$ cat src/rtl/rv32_pkg.sv
// Shared RV32I core constants and the fetch buffer entry type.
package rv32_pkg;

   localparam int XLEN = 32;
   localparam logic [XLEN-1:0] RESET_PC_DEF = 32'h0000_0000;
   localparam logic [XLEN-1:0] INSTR_NOP = 32'h0000_0013;
   localparam int FETCH_BUF_DEPTH_DEF = 2;

   typedef struct packed {
      logic [XLEN-1:0] pc;
      logic [XLEN-1:0] word;
   } fetch_entry_t;

   // Sequential PC step; wraps modulo 2^32.
   function automatic logic [XLEN-1:0] pc_inc(input logic [XLEN-1:0] pc);
      return pc + 32'd4;
   endfunction

endpackage

$ cat src/rtl/fetch_fifo.sv
// Synchronous {pc, word} FIFO with flush, registered head entry and occupancy count.
module fetch_fifo
   import rv32_pkg::*;
#(
   parameter int DEPTH = FETCH_BUF_DEPTH_DEF,
   parameter logic [XLEN-1:0] RESET_PC = RESET_PC_DEF,
   parameter int CW = $clog2(DEPTH) + 1
) (
   input  logic         clk,
   input  logic         rst_n,
   input  logic         flush,
   input  logic         push,
   input  fetch_entry_t push_data,
   input  logic         pop,
   output fetch_entry_t head,
   output logic [CW-1:0] count
);

   localparam int AW = $clog2(DEPTH);
   localparam logic [CW-1:0] FULL = CW'(DEPTH);

   fetch_entry_t mem [DEPTH];
   fetch_entry_t head_reg, head_next;
   logic [AW-1:0] rd_ptr_reg, rd_ptr_next, rd_ptr_inc;
   logic [AW-1:0] wr_ptr_reg, wr_ptr_next;
   logic [CW-1:0] count_reg, count_next;
   logic do_push, do_pop;

   assign do_push = push & ~flush & (count_reg != FULL);
   assign do_pop = pop & ~flush & (count_reg != '0);
   assign rd_ptr_inc = rd_ptr_reg + 1'b1;

   // The head register always mirrors the oldest entry, so the consumer never sees a RAM read.
   always_comb begin
      rd_ptr_next = rd_ptr_reg;
      wr_ptr_next = wr_ptr_reg;
      count_next = count_reg;
      head_next = head_reg;
      if (flush) begin
         rd_ptr_next = '0;
         wr_ptr_next = '0;
         count_next = '0;
      end else begin
         if (do_pop)
            rd_ptr_next = rd_ptr_inc;
         if (do_push)
            wr_ptr_next = wr_ptr_reg + 1'b1;
         count_next = count_reg + CW'(do_push) - CW'(do_pop);
         if (do_pop) begin
            if (count_reg > CW'(1))
               head_next = mem[rd_ptr_inc];
            else if (do_push)
               head_next = push_data;
         end else if (do_push && (count_reg == '0)) begin
            head_next = push_data;
         end
      end
   end

   always_ff @(posedge clk) begin
      if (do_push)
         mem[wr_ptr_reg] <= push_data;
   end

   always_ff @(posedge clk or negedge rst_n) begin
      if (!rst_n) begin
         rd_ptr_reg <= '0;
         wr_ptr_reg <= '0;
         count_reg <= '0;
         head_reg <= '{pc: RESET_PC, word: INSTR_NOP};
      end else begin
         rd_ptr_reg <= rd_ptr_next;
         wr_ptr_reg <= wr_ptr_next;
         count_reg <= count_next;
         head_reg <= head_next;
      end
   end

   assign head = head_reg;
   assign count = count_reg;

endmodule

$ cat src/rtl/fetch_unit.sv
// RV32I instruction fetch: PC, imem request/response tracking, instruction buffer, redirects.
// Optional misaligned-redirect trap is compiled in with `define FETCH_MISALIGN_CHK_EN.
module fetch_unit
   import rv32_pkg::*;
#(
   parameter logic [XLEN-1:0] RESET_PC = RESET_PC_DEF,
   parameter int BUF_DEPTH = FETCH_BUF_DEPTH_DEF
) (
   input  logic            clk,
   input  logic            rst_n,
   output logic            imem_req_valid,
   input  logic            imem_req_ready,
   output logic [XLEN-1:0] imem_req_addr,
   input  logic            imem_rsp_valid,
   input  logic [XLEN-1:0] imem_rsp_data,
   input  logic            jmp_valid,
   input  logic [XLEN-1:0] jmp_target,
   output logic            inst_valid,
   input  logic            inst_ready,
   output logic [XLEN-1:0] prog,
   output logic [XLEN-1:0] inst_pc,
   output logic            misalign
);

   localparam int CW = $clog2(BUF_DEPTH) + 1;
   localparam logic [CW:0] DEPTH_LIM = (CW + 1)'(BUF_DEPTH);

   logic [XLEN-1:0] fetch_pc_reg, rsp_pc_reg, target;
   logic [CW-1:0] outstanding_reg, outstanding_next, drop_cnt_reg, count;
   logic [CW:0] occupancy;
   logic req_fire, rsp_fire, keep, pop, halt;
   fetch_entry_t head, push_data;

`ifdef FETCH_MISALIGN_CHK_EN
   logic misalign_reg;

   always_ff @(posedge clk or negedge rst_n) begin
      if (!rst_n)
         misalign_reg <= 1'b0;
      else if (jmp_valid && (jmp_target[1:0] != 2'b00))
         misalign_reg <= 1'b1;
   end

   assign halt = misalign_reg;
   assign misalign = misalign_reg;
`else
   assign halt = 1'b0;
   assign misalign = 1'b0;
`endif

   assign target = jmp_target & ~32'h3;
   assign pop = inst_valid & inst_ready;

   // Count every word that will need a slot: in flight plus buffered, net of this cycle's pop.
   assign occupancy = {1'b0, outstanding_reg} + {1'b0, count} - {{CW{1'b0}}, pop};
   assign imem_req_valid = rst_n & ~halt & (occupancy < DEPTH_LIM);
   assign imem_req_addr = fetch_pc_reg;

   assign req_fire = imem_req_valid & imem_req_ready;
   // Responses with nothing outstanding belong to a pre-reset request and are ignored.
   assign rsp_fire = imem_rsp_valid & (outstanding_reg != '0);
   assign keep = rsp_fire & ~jmp_valid & (drop_cnt_reg == '0);
   assign push_data = '{pc: rsp_pc_reg, word: imem_rsp_data};
   assign outstanding_next = outstanding_reg + CW'(req_fire) - CW'(rsp_fire);

   always_ff @(posedge clk or negedge rst_n) begin
      if (!rst_n) begin
         fetch_pc_reg <= RESET_PC;
         rsp_pc_reg <= RESET_PC;
         outstanding_reg <= '0;
         drop_cnt_reg <= '0;
      end else begin
         outstanding_reg <= outstanding_next;
         if (jmp_valid) begin
            // Everything still in flight after this edge predates the redirect.
            fetch_pc_reg <= target;
            rsp_pc_reg <= target;
            drop_cnt_reg <= outstanding_next;
         end else begin
            if (req_fire)
               fetch_pc_reg <= pc_inc(fetch_pc_reg);
            if (rsp_fire) begin
               if (drop_cnt_reg != '0)
                  drop_cnt_reg <= drop_cnt_reg - 1'b1;
               else
                  rsp_pc_reg <= pc_inc(rsp_pc_reg);
            end
         end
      end
   end

   fetch_fifo #(
      .DEPTH    (BUF_DEPTH),
      .RESET_PC (RESET_PC),
      .CW       (CW)
   ) u_fifo (
      .clk       (clk),
      .rst_n     (rst_n),
      .flush     (jmp_valid),
      .push      (keep),
      .push_data (push_data),
      .pop       (pop),
      .head      (head),
      .count     (count)
   );

   assign inst_valid = (count != '0);
   assign prog = head.word;
   assign inst_pc = head.pc;

endmodule

$ cat config.mk
export PLATFORM = ihp-sg13g2
export DESIGN_NAME = fetch_unit
export DESIGN_NICKNAME = d
export VERILOG_FILES = /design/src/rtl/rv32_pkg.sv /design/src/rtl/fetch_fifo.sv /design/src/rtl/fetch_unit.sv
export SDC_FILE = /design/constraint.sdc
export NUM_CORES = 1
export LEC_CHECK = 0
export CAP_MARGIN = 20
export CORE_MARGIN = 20
export CORE_UTILIZATION = 44
export CTS_BUF_LIST = sg13g2_buf_4 sg13g2_buf_8
export DETAILED_ROUTE_END_ITERATION = 12
export DONT_BUFFER_PORTS = 1
export GPL_ROUTABILITY_DRIVEN = 0
export PLACE_DENSITY = 0.63
export SLEW_MARGIN = 40
export SYNTH_ARGS = -nofsm -noshare
export SYNTH_HDL_FRONTEND = slang
export SYNTH_SLANG_ARGS = --single-unit
$ cat constraint.sdc
create_clock -name clk -period 1.79 [get_ports clk]
set_clock_uncertainty 0.2 [all_clocks]
set_input_delay 0.358 -clock clk [delete_from_list [all_inputs] [get_ports clk]]
set_output_delay 0.358 -clock clk [all_outputs]
set_load 0.03 [all_outputs]
# [Yosys cells after proc, flatten, opt, wreduce, memory -nomap -nowiden]
# Memories as Yosys holds them, arrays and structs flattened.
# Cells that the tools add are included.
[totals] reg_bits=136 ramBits=128 inputBits=70 out_inout_bits=99 wordCells=71 n_memories=1
[classes] n_addsub=11 magnitude_cmp=2 n_eq_ne=3 n_mux=19 n_bitwise=11 reduce_logical=15
[memory_table] memory="u_fifo.mem" words=2 word_bits=64 read_ports=1 rd_ports_with_merged_regs=0 write_ports=1 line_no="fetch_fifo.sv:22" source="fetch_entry_t mem [DEPTH];"
[op_table] operator="2-to-1 mux 64 bit" n=4
[op_table] operator="2-to-1 mux 32 bit" n=5
[op_table] operator="adder 32 x 3 -> 32 bit (second input constant)" n=2
[op_table] operator="nonzero test 2 bit" n=9
[op_table] operator="bitwise AND 1 bit" n=10
[op_table] operator="2-to-1 mux 2 bit" n=4
[op_table] operator="2-to-1 mux 1 bit" n=6
[op_table] operator="adder 2 x 1 -> 2 bit" n=2
[op_table] operator="zero test 2 bit" n=2
[op_table] operator="!= test 2 bit (second input constant)" n=2
[op_table] operator="AND reduction 2 bit" n=2
[op_table] operator="subtractor 2 x 1 -> 2 bit" n=2
[op_table] operator="adder 2 x 2 -> 3 bit" n=1
[op_table] operator="less-than comparator 3 x 2 -> 1 bit (second input constant)" n=1
[op_table] operator="!= test 3 x 2 -> 1 bit (second input constant)" n=1
[op_table] operator="AND reduction 3 bit" n=1
[op_table] operator="subtractor 3 x 1 -> 3 bit" n=1
[op_table] operator="adder 1 bit (second input constant)" n=2
[op_table] operator="> comparator 2 x 1 -> 1 bit (second input constant)" n=1
[op_table] operator="subtractor 2 x 1 -> 2 bit (second input constant)" n=1
[op_table] operator="logical AND 1 bit" n=1
[op_table] operator="inverter 1 bit" n=1

# [Logic depth before layout (Yosys ltp)]
# Gate-level depths: netlist of run 1.
[depth] word_depth=9 mapped_depth=11 depth_no_buf=7

# [Hierarchy]
# From an unflattened synthesis of run 1, not the netlist that was laid out.
[unflattened] cells_unflattened=938 hier_area_um2=22914.1
[by_module_without_submodules] module="fetch_fifo" n_inst=1 cells_per_inst=589 area_each_um2=16480.2 seq_area_each_um2=9601.8
[by_module_without_submodules] module="fetch_unit" n_inst=1 cells_per_inst=349 area_each_um2=6433.9 seq_area_each_um2=3135.3

# [Worst setup path before layout of run 1]
# OpenSTA, ideal clock, no wires.
[synth_path] path_kind="input -> register" startpoint="input imem_req_ready" endpoint="register fetch_pc_reg[16] (netlist: imem_req_addr[16])" setup_time_ps=129 arrival_ps=1381 required_ps=1461 setup_slack_ps=80 stages=9 n_path_buf=3 path_cell_list="and4_1 -> and3_1 -> buf_4 -> nand4_1 -> buf_4 -> buf_8 -> nor4_1 -> xnor2_1 -> a21oi_1"
[synth_between] elab_chain_cells=2
[synth_lines] element="start, declared" line_no="fetch_unit.sv:12" source="input logic imem_req_ready,"
[synth_lines] element="bitwise AND 1 bit" line_no="fetch_unit.sv:59" source="assign req_fire = imem_req_valid & imem_req_ready;"
[synth_lines] element="nonzero test 2 bit (no line)"
[synth_lines] element="end signal, assigned" line_no="fetch_unit.sv:76" source="fetch_pc_reg <= target;"
[synth_lines] element="end signal, assigned" line_no="fetch_unit.sv:81" source="fetch_pc_reg <= pc_inc(fetch_pc_reg);"
[synth_lines] element="end, declared" line_no="fetch_unit.sv:28" source="logic [XLEN-1:0] fetch_pc_reg, rsp_pc_reg, target;"
# No other way between the ends.
# A chain may end at the register's enable or synchronous reset.

# [Worst setup path in the final report of run 1]
[layout_path] startpoint="register u_fifo.count_reg[0] (netlist: u_fifo.count[0])" endpoint="output imem_req_valid"
[layout_between] elab_chain_cells=5 word_cells_on_any_way=6 cone_classes="add/sub: 2; order compare: 1; bitwise: 2; reduce/logical: 1"
[layout_lines] element="start, declared" line_no="fetch_fifo.sv:26" source="logic [CW-1:0] count_reg, count_next;"
[layout_lines] element="start signal, assigned" line_no="fetch_fifo.sv:74" source="count_reg <= count_next;"
[layout_lines] element="branches (longest 2 deep; another with adder 2 x 2 -> 3 bit)"
[layout_lines] element="subtractor 3 x 1 -> 3 bit *" line_no="fetch_unit.sv:55" source="assign occupancy = {1'b0, outstanding_reg} + {1'b0, count} - {{CW{1'b0}}, pop};"
[layout_lines] element="less-than comparator 3 x 2 -> 1 bit *" line_no="fetch_unit.sv:56" source="assign imem_req_valid = rst_n & ~halt & (occupancy < DEPTH_LIM);"
[layout_lines] element="bitwise AND 1 bit *" line_no="fetch_unit.sv:56"
[layout_lines] element="end, declared" line_no="fetch_unit.sv:11" source="output logic imem_req_valid,"
# Mark *: on every way between the ends.

==> impl_metrics.prom, run 1 <==
# TYPE chip_impl_metric gauge
chip_impl_metric{name="synth_top_area_frac",unit=""} 0.560
chip_impl_metric{name="global_route_wire_length_before_repair",unit="um"} 61900
chip_impl_metric{name="grt_util_metal3",unit=""} 0.129
chip_impl_metric{name="nets",unit=""} 1527
chip_impl_metric{name="core_region_area",unit="mm^2"} 0.0493
chip_impl_metric{name="drc",unit=""} 0
chip_impl_metric{name="leakage",unit="nW"} 1630
chip_impl_metric{name="finalMaxSlewViolations",unit=""} 0
chip_impl_metric{name="setup_tns",unit="ns"} 0
chip_impl_info{name="yosysMostFrequentCell",value="sg13g2_dfrbpq_1"} 1
chip_impl_metric{name="internal_power",unit="mW"} 13.7
chip_impl_metric{name="crit_path_max_incr_delay",unit="ns"} 0.21
chip_impl_metric{name="worstRegToRegCells",unit=""} 8
chip_impl_info{name="synth-main-ff-cell",value="sg13g2_dfrbpq_1"} 1
chip_impl_metric{name="metal4_usage",unit=""} 0.000866
chip_impl_metric{name="final_core_util",unit=""} 0.523
chip_impl_info{name="clock_tree.root_cell",value="sg13g2_buf_8"} 1
chip_impl_info{name="cpMaxStageDelayCell",value="sg13g2_dfrbpq_2"} 1
chip_impl_metric{name="detail_route.wl_per_cell",unit="um"} 28.0
chip_impl_metric{name="drv_cap",unit=""} 0
chip_impl_metric{name="die_w",unit="um"} 265
chip_impl_metric{name="timing.max_slew.rel_slack",unit=""} 0.869
chip_impl_metric{name="post_drt_via_cell_ratio",unit=""} 5.87
chip_impl_metric{name="placementRows",unit=""} 58
chip_impl_info{name="yosys.area.top_type",value="sg13g2_dfrbpq_1"} 1
chip_impl_metric{name="number_of_flip_flops_in_the_largest_register",unit=""} 124
chip_impl_metric{name="cts_sinks",unit=""} 254
chip_impl_metric{name="clk_pin_slew",unit="ns"} 0.03
chip_impl_metric{name="grt_util_all_layers",unit=""} 0.0754
chip_impl_metric{name="arrival_time_at_the_worst_endpoint",unit="ns"} 1.14
chip_impl_info{name="start_kind",value="flop"} 1
chip_impl_metric{name="switching_share",unit=""} 0.226
chip_impl_metric{name="layout-drive-gt1-share",unit=""} 0.0742
chip_impl_metric{name="ys_warn_count",unit=""} 1
chip_impl_info{name="cp_cell_sequence",value="nand2b_1, a21o_1, a21o_1, inv_1, buf_1, buf_4"} 1
chip_impl_metric{name="antenna-diode-count",unit=""} 0
chip_impl_metric{name="sum_of_internal_switching_and_leakage_power",unit="mW"} 17.7
chip_impl_metric{name="sequential_cell_area_fraction_in_the_yosys_report",unit=""} 0.560
chip_impl_metric{name="tapcells_inserted",unit=""} 0
chip_impl_info{name="timing.rr.start",value="outstanding_reg[0]"} 1
chip_impl_metric{name="drt_pre_antenna_iters",unit=""} 4
chip_impl_metric{name="drv_fanout",unit=""} 0
chip_impl_info{name="critPathKind",value="reg -> out"} 1
chip_impl_metric{name="synthToLayoutAreaGrowth",unit="%"} 15.8
chip_impl_info{name="crit_top_cell",value="sg13g2_a21o_1"} 1
chip_impl_metric{name="clock.fmax",unit="MHz"} 589
chip_impl_info{name="endpoint_class_of_the_critical_path",value="output port"} 1
chip_impl_metric{name="drt_wirelength",unit="um"} 40700
chip_impl_metric{name="seq_power_share",unit=""} 0.669
chip_impl_metric{name="number_of_setup_violations_in_the_final_report",unit=""} 0
chip_impl_metric{name="metal3_length",unit="um"} 19400
chip_impl_metric{name="antenna_found_initial",unit=""} 0
chip_impl_metric{name="wl_metal2",unit="um"} 20600
chip_impl_info{name="post_synth_most_frequent_cells",value="254 x sg13g2_dfrbpq_1, 157 x sg13g2_mux2_1, 156 x sg13g2_nand2_1, 138 x sg13g2_a21oi_1, 89 x sg13g2_o21ai_1"} 1
chip_impl_metric{name="hpwl",unit="um"} 29900
chip_impl_metric{name="final.min_clock_period",unit="ns"} 1.70
chip_impl_metric{name="design.portCount",unit=""} 169
chip_impl_metric{name="clkPwrFrac",unit=""} 0.175
chip_impl_metric{name="worstPathMaxFanout",unit=""} 7
chip_impl_metric{name="grtUsagemetal2",unit=""} 0.176
chip_impl_metric{name="htree_levels",unit=""} 3
chip_impl_info{name="tritoncts",value="built"} 1
chip_impl_metric{name="fin_hold_ws",unit="ns"} -0.0134
chip_impl_metric{name="maximum_number_of_pins_on_one_net_before_global_route_repair",unit=""} 132
chip_impl_metric{name="synth_seq_cells",unit=""} 254
chip_impl_metric{name="syn-mean-instance-area",unit="um^2"} 19.3
chip_impl_metric{name="p_per_area",unit="mW/mm^2"} 687
chip_impl_metric{name="die_y",unit="um"} 265
chip_impl_metric{name="worstPathRequired",unit="ns"} 1.23
chip_impl_metric{name="ratio_of_final_minimum_period_to_clock_period",unit=""} 0.948
chip_impl_info{name="run_status",value="complete, but fails checks"} 1
chip_impl_metric{name="global_route.overflow_total",unit=""} 0
chip_impl_info{name="min-delay-path-class",value="in -> async"} 1
chip_impl_metric{name="share_comb_of_total_power",unit=""} 0.156
chip_impl_metric{name="post_syn_instances",unit=""} 1153
chip_impl_metric{name="via_count_of_the_first_global_routing_pass",unit=""} 8872
chip_impl_metric{name="initial_core_util",unit=""} 0.452
chip_impl_metric{name="worst-slew-pin-transition",unit="ns"} 0.328
chip_impl_info{name="violations",value="negative hold slack"} 1
chip_impl_metric{name="clk_latency",unit="ns"} 0.28
chip_impl_metric{name="synth_cell_types",unit=""} 33
chip_impl_metric{name="dr_wl_metal4",unit="um"} 756
chip_impl_info{name="worstReg2RegEnd",value="u_fifo.mem[1][61]"} 1
chip_impl_metric{name="netSwitchingPower",unit="mW"} 4.00
chip_impl_metric{name="num_vias",unit=""} 8546
chip_impl_metric{name="die_area",unit="mm^2"} 0.0701
chip_impl_info{name="synth.area.top_cells",value="sg13g2_dfrbpq_1 56%, sg13g2_mux2_1 13%, sg13g2_a21oi_1 5.6%, sg13g2_nand2_1 5.1%, sg13g2_o21ai_1 3.6%"} 1
chip_impl_metric{name="port_buffers",unit=""} 0
chip_impl_metric{name="vdd_ir_drop_max",unit="mV"} 11.2
chip_impl_metric{name="clock_tree.buffer_depth",unit=""} 3
chip_impl_metric{name="fillCellCount",unit=""} 2667
chip_impl_metric{name="synth_area",unit="mm^2"} 0.0222
chip_impl_metric{name="dr.first_iter.drc_count",unit=""} 286
chip_impl_metric{name="final_hold_viol_count",unit=""} 7
chip_impl_metric{name="antenna_violating_nets_remaining",unit=""} 0
chip_impl_info{name="grt_most_used_layer",value="Metal2"} 1
chip_impl_metric{name="cts_buffers",unit=""} 41
chip_impl_metric{name="r2r_slack",unit="ns"} 0.10
-- cells in the final DEF (no fill, tap or decap) --
master | Yosys | layout
sg13g2_nand3_1 | 15 | 15
sg13g2_or3_1 | 2 | 2
sg13g2_dlygate4sd3_1 | 0 | 67
sg13g2_a21oi_1 | 138 | 138
sg13g2_tielo | 1 | 5
sg13g2_nor2b_1 | 6 | 6
sg13g2_nor4_1 | 9 | 8
sg13g2_buf_1 | 55 | 116
sg13g2_buf_2 | 24 | 28
sg13g2_nand2b_1 | 62 | 62
sg13g2_xnor2_1 | 26 | 26
sg13g2_mux2_2 | 2 | 2
sg13g2_a21o_1 | 6 | 6
sg13g2_nand2_1 | 156 | 156
sg13g2_and2_1 | 8 | 8
sg13g2_or2_1 | 5 | 4
sg13g2_inv_2 | 1 | 2
sg13g2_xor2_1 | 28 | 28
sg13g2_tiehi | 1 | 124
sg13g2_mux2_1 | 157 | 157
sg13g2_dfrbpq_2 | 0 | 1
sg13g2_buf_4 | 16 | 18
sg13g2_and3_1 | 6 | 6
sg13g2_nor4_2 | 6 | 7
sg13g2_a221oi_1 | 1 | 1
sg13g2_inv_1 | 19 | 19
sg13g2_o21ai_1 | 89 | 89
sg13g2_dfrbpq_1 | 254 | 253
sg13g2_or2_2 | 1 | 2
sg13g2_and4_1 | 8 | 8
sg13g2_buf_8 | 6 | 48
sg13g2_nand4_1 | 10 | 10
sg13g2_nor3_1 | 14 | 14
sg13g2_nor2_1 | 20 | 20
-- critical path: cells and delay by family, from the launching register on --
| kind | cells | cell delay [ns] |
|---|---|---|
| simple gates | 1 | 0.09 |
| buf+inv | 3 | 0.31 |
| compound gates | 2 | 0.26 |
| flops | 1 | 0.21 |
-- per-layer routing --
metal / vias to the layer above / part of all wire
Metal1: 4621 / -
Metal2: 3836 / 0.51
Metal3: 89 / 0.48
Metal4: 0 / 0.019
Metal5: - / 0
-- area by class of cell --
class                   count  area [um^2]  share of cell area
clock buffers              41          967              0.0375
clock inverters             1         7.26            0.000282
inverters                  20          111             0.00430
multi-input cells         775         8680               0.337
flip-flops and latches    254        12400               0.483
tie cells                 129          936              0.0363
repair buffers            236         2620               0.102
-- cells by family after synthesis --
logic type	share of synthesized area
buffers and inverters	0.0502
flip-flops	0.560
other	0.000653
AO/OA/AOI/OAI	0.0967
multiplexers	0.130
XOR/XNOR	0.0352
AND/OR/NAND/NOR	0.128
-- per-stage QoR --
step / instance area, um^2 / setup WS [ns] / cells
floorplan: 23200 / 0.0804 / 1280
global placement: 23700 / -0.0200 / 1346
detailed placement: 23700 / -0.0425 / 1346
CTS: 25700 / 0.0401 / 1451
global route: 25800 / -0.0124 / 1456
finish: 25800 / 0.0928 / 1456
-- how the worst max path moves through the flow --
| stage | start | to | slack [ns] |
|---|---|---|---|
| global route | outstanding_reg[0] | u_fifo.mem[1][61] | -0.01 |
| global placement | imem_rsp_valid | u_fifo.mem[0][60] | -0.02 |
| CTS | outstanding_reg[0] | u_fifo.mem[0][52] | 0.04 |
| floorplan | imem_req_ready | imem_req_addr[16] | 0.08 |
| finish | u_fifo.count[0] | imem_req_valid | 0.09 |
| detailed placement | imem_req_ready | imem_req_addr[25] | -0.04 |
-- what timing repair did --
| action | 4_1_cts | 5_1_grt |
|---|---|---|
| hold buffers | 63 | 4 |
| resized for setup | 0 | 5 |
| hold endpoints to repair | 119 | 4 |
| endpoints found under the setup margin | 0 | 38 |
| setup buffers | 0 | 1 |
-- power groups by stage --
stage	Sequential (mW)	Combinational, mW	Clock (mW)
2_1_floorplan	11.6	2.12	0
3_3_place_gp	11.9	2.57	0
3_5_place_dp	12.0	2.64	0
4_1_cts	11.9	2.76	3.17
5_1_grt	12.0	3.08	3.39
6_report	11.8	2.76	3.10
Power figures use the tool's default switching activity.
==> inputs of run 2 (changes only) <==
- CORE_MARGIN: 20 -> not set
- PLACE_DENSITY: 0.63 -> 0.65
- clock period: 1.79 -> 1.4 ns (I/O delays scaled with it)
==> run 2 against run 1 <==
The run ends with negative hold slack, negative setup slack unresolved. Critical path depth is 2 higher. Flip-flop and latch count unchanged. Sequential power rose by 28%. Die area decreased by 3.7%. Utilization increased by 6.9 points. Largest cell class unchanged.
==> impl_metrics.prom, run 2 (synthesis results as in run 1) <==
# TYPE chip_impl_metric gauge
chip_impl_metric{name="die_area",unit="mm^2"} 0.0675
chip_impl_metric{name="worst_slack",unit="ns"} -0.155
chip_impl_info{name="layout_commonest_cell",value="sg13g2_dfrbpq_1"} 1
chip_impl_metric{name="design.portCount",unit=""} 169
chip_impl_metric{name="die_w",unit="um"} 260
chip_impl_metric{name="worstPathMaxFanout",unit=""} 4
chip_impl_metric{name="synthToLayoutAreaGrowth",unit="%"} 33.1
chip_impl_metric{name="num_vias",unit=""} 9095
chip_impl_metric{name="cts_sinks",unit=""} 254
chip_impl_info{name="worstReg2RegEnd",value="rsp_pc_reg[23]"} 1
chip_impl_info{name="cpMaxStageDelayCell",value="sg13g2_or3_1"} 1
chip_impl_info{name="timing.critical_path.max_delay_family",value="simple AND/OR/NAND/NOR gates"} 1
chip_impl_metric{name="setup_tns",unit="ns"} -9.73
chip_impl_metric{name="worstPathRequired",unit="ns"} 1.36
chip_impl_metric{name="clock_tree.buffer_depth",unit=""} 3
chip_impl_metric{name="clk_pin_slew",unit="ns"} 0.03
chip_impl_metric{name="drv_fanout",unit=""} 0
chip_impl_metric{name="tapcells_inserted",unit=""} 0
chip_impl_info{name="min-delay-path-class",value="in -> async"} 1
chip_impl_info{name="grt_setup_unrepaired",value="true"} 1
chip_impl_metric{name="placement.cell_area",unit="mm^2"} 0.0249
chip_impl_metric{name="clock.fmax",unit="MHz"} 643
chip_impl_info{name="mostFrequentLayoutCells",value="249 x sg13g2_dfrbpq_1, 158 x sg13g2_buf_1, 157 x sg13g2_mux2_1"} 1
chip_impl_metric{name="antenna_violating_nets_remaining",unit=""} 0
chip_impl_metric{name="final_hold_viol_count",unit=""} 102
chip_impl_metric{name="place_worst_setup_slack",unit="ns"} -0.240
chip_impl_info{name="endpoint_class_of_the_critical_path",value="flop"} 1
chip_impl_metric{name="global_route_wire_length_before_repair",unit="um"} 65800
chip_impl_metric{name="fin_hold_ws",unit="ns"} -0.0570
chip_impl_metric{name="crit_path_max_incr_delay",unit="ns"} 0.20
chip_impl_metric{name="core_region_area",unit="mm^2"} 0.0500
chip_impl_metric{name="layout-drive-gt1-share",unit=""} 0.189
chip_impl_metric{name="p_per_area",unit="mW/mm^2"} 816
chip_impl_metric{name="hpwl",unit="um"} 30300
chip_impl_metric{name="antenna-diode-count",unit=""} 0
chip_impl_metric{name="antenna_found_initial",unit=""} 0
chip_impl_metric{name="initial_core_util",unit=""} 0.445
chip_impl_info{name="clock_tree.root_cell",value="sg13g2_buf_8"} 1
chip_impl_metric{name="dr.first_iter.drc_count",unit=""} 405
chip_impl_metric{name="grt_util_all_layers",unit=""} 0.0814
chip_impl_metric{name="worst-slew-pin-transition",unit="ns"} 0.247
chip_impl_metric{name="leakage",unit="nW"} 1530
chip_impl_metric{name="post_drt_via_cell_ratio",unit=""} 5.74
chip_impl_metric{name="final_instance_count_excl_fillers",unit=""} 1585
chip_impl_info{name="violations",value="negative hold slack, negative setup slack"} 1
chip_impl_info{name="critPathKind",value="reg -> reg"} 1
chip_impl_metric{name="drt_pre_antenna_iters",unit=""} 4
chip_impl_metric{name="clk_latency",unit="ns"} 0.28
chip_impl_info{name="tritoncts",value="built"} 1
chip_impl_metric{name="vdd_ir_drop_max",unit="mV"} 9.17
chip_impl_metric{name="nets",unit=""} 1656
chip_impl_metric{name="die_y",unit="um"} 260
chip_impl_metric{name="number_of_setup_violations_in_the_final_report",unit=""} 176
chip_impl_metric{name="maximum_number_of_pins_on_one_net_before_global_route_repair",unit=""} 105
chip_impl_metric{name="placementRows",unit=""} 59
chip_impl_metric{name="post_layout_instance_area",unit="mm^2"} 0.0296
chip_impl_metric{name="worstRegToRegCells",unit=""} 8
chip_impl_metric{name="ratio_of_final_minimum_period_to_clock_period",unit=""} 1.11
chip_impl_metric{name="detail_route.wl_per_cell",unit="um"} 27.2
chip_impl_metric{name="final.min_clock_period",unit="ns"} 1.56
chip_impl_metric{name="drt_wirelength",unit="um"} 43000
chip_impl_info{name="timing.rr.start",value="drop_cnt_reg[1]"} 1
chip_impl_metric{name="drc",unit=""} 0
chip_impl_metric{name="via_count_of_the_first_global_routing_pass",unit=""} 9538
chip_impl_metric{name="dpl.cell_count",unit=""} 1424
chip_impl_metric{name="critical_path_buf_inv_count",unit=""} 2
chip_impl_metric{name="timing.max_slew.rel_slack",unit=""} 0.901
chip_impl_metric{name="finalMaxSlewViolations",unit=""} 0
chip_impl_metric{name="port_buffers",unit=""} 0
chip_impl_info{name="cp_cell_sequence",value="or2_1, buf_1, or3_1, nor4_2, buf_2, nand4_1, xnor2_1, mux2_1"} 1
chip_impl_info{name="run_status",value="complete, but fails checks"} 1
chip_impl_metric{name="drv_cap",unit=""} 0
chip_impl_metric{name="r2r_slack",unit="ns"} -0.16
chip_impl_metric{name="global_route.overflow_total",unit=""} 0
chip_impl_info{name="start_kind",value="flop"} 1
chip_impl_metric{name="arrival_time_at_the_worst_endpoint",unit="ns"} 1.51
chip_impl_metric{name="htree_levels",unit=""} 3
chip_impl_metric{name="cts_buffers",unit=""} 41
chip_impl_metric{name="number_of_flip_flops_in_the_largest_register",unit=""} 124
[run 2: cell types whose count changed in the layout (fill, tap and decap cells not counted), moves of 42 or more]
cell,previous run,this run
sg13g2_nand2_1,156,85
sg13g2_nand2_2,0,71
sg13g2_buf_8,48,94
sg13g2_buf_16,0,44
sg13g2_buf_1,116,158
[run 2: how the worst max path moves through the flow]
stage,from,slack (ns),cells past startpoint,endpoint
floorplan,imem_req_ready,-0.19,9,imem_req_addr[19]
global route,outstanding_reg[0],-0.23,9,u_fifo.mem[0][21]
detailed placement,imem_req_ready,-0.24,8,imem_req_addr[14]
global placement,imem_req_ready,-0.25,8,imem_req_addr[23]
finish,drop_cnt_reg[1],-0.16,8,rsp_pc_reg[23]
CTS,imem_req_addr[3],-0.14,8,imem_req_addr[30]
[run 2: repair_timing]
| action | 4_1_cts | 5_1_grt |
|---|---|---|
| endpoints found under the hold margin | 190 | 0 |
| resized for setup | 128 | 126 |
| hold buffers | 68 | 0 |
| pin swaps | 34 | 53 |
| setup buffers | 30 | 25 |
| setup endpoints to repair | 234 | 243 |
[run 2: where the power goes]
group | internal [mW] | switching [mW]
Sequential | 13.4 | 1.76
Clock | 2.17 | 1.80
Combinational | 3.04 | 2.01
Total | 18.6 | 5.56
[run 2: area by class of cell]
class	count	area, um^2
Multi-Input combinational cell	775	9150
Tie cell	129	936
Clock buffer	41	967
Fill cell	2469	20400
Sequential cell	254	12500
Inverter	20	116
Clock inverter	1	7.26
Timing Repair Buffer	365	5970
[run 2: through the flow]
step                power [mW]  utilization
floorplan                 17.7            -
global placement          18.8        0.497
detailed placement        19.0        0.498
CTS                       23.6        0.569
global route              25.2        0.592
finish                    24.1        0.592
[run 2: worst reg2reg max path: stages (launching register included)]
cell and delay (ns):
sg13g2_dfrbpq_1 0.17, sg13g2_or2_1 0.14, sg13g2_buf_1 0.08, sg13g2_or3_1 0.20
sg13g2_nor4_2 0.10, sg13g2_buf_2 0.14, sg13g2_nand4_1 0.13, sg13g2_xnor2_1 0.14
sg13g2_mux2_1 0.12
[run 2: metal layers]
metal,vias up,global-route usage,routed length [um]
Metal1,4874,-,-
Metal2,4131,0.196,23100
Metal3,90,0.136,19500
Metal5,-,0,0
Metal4,0,0,376
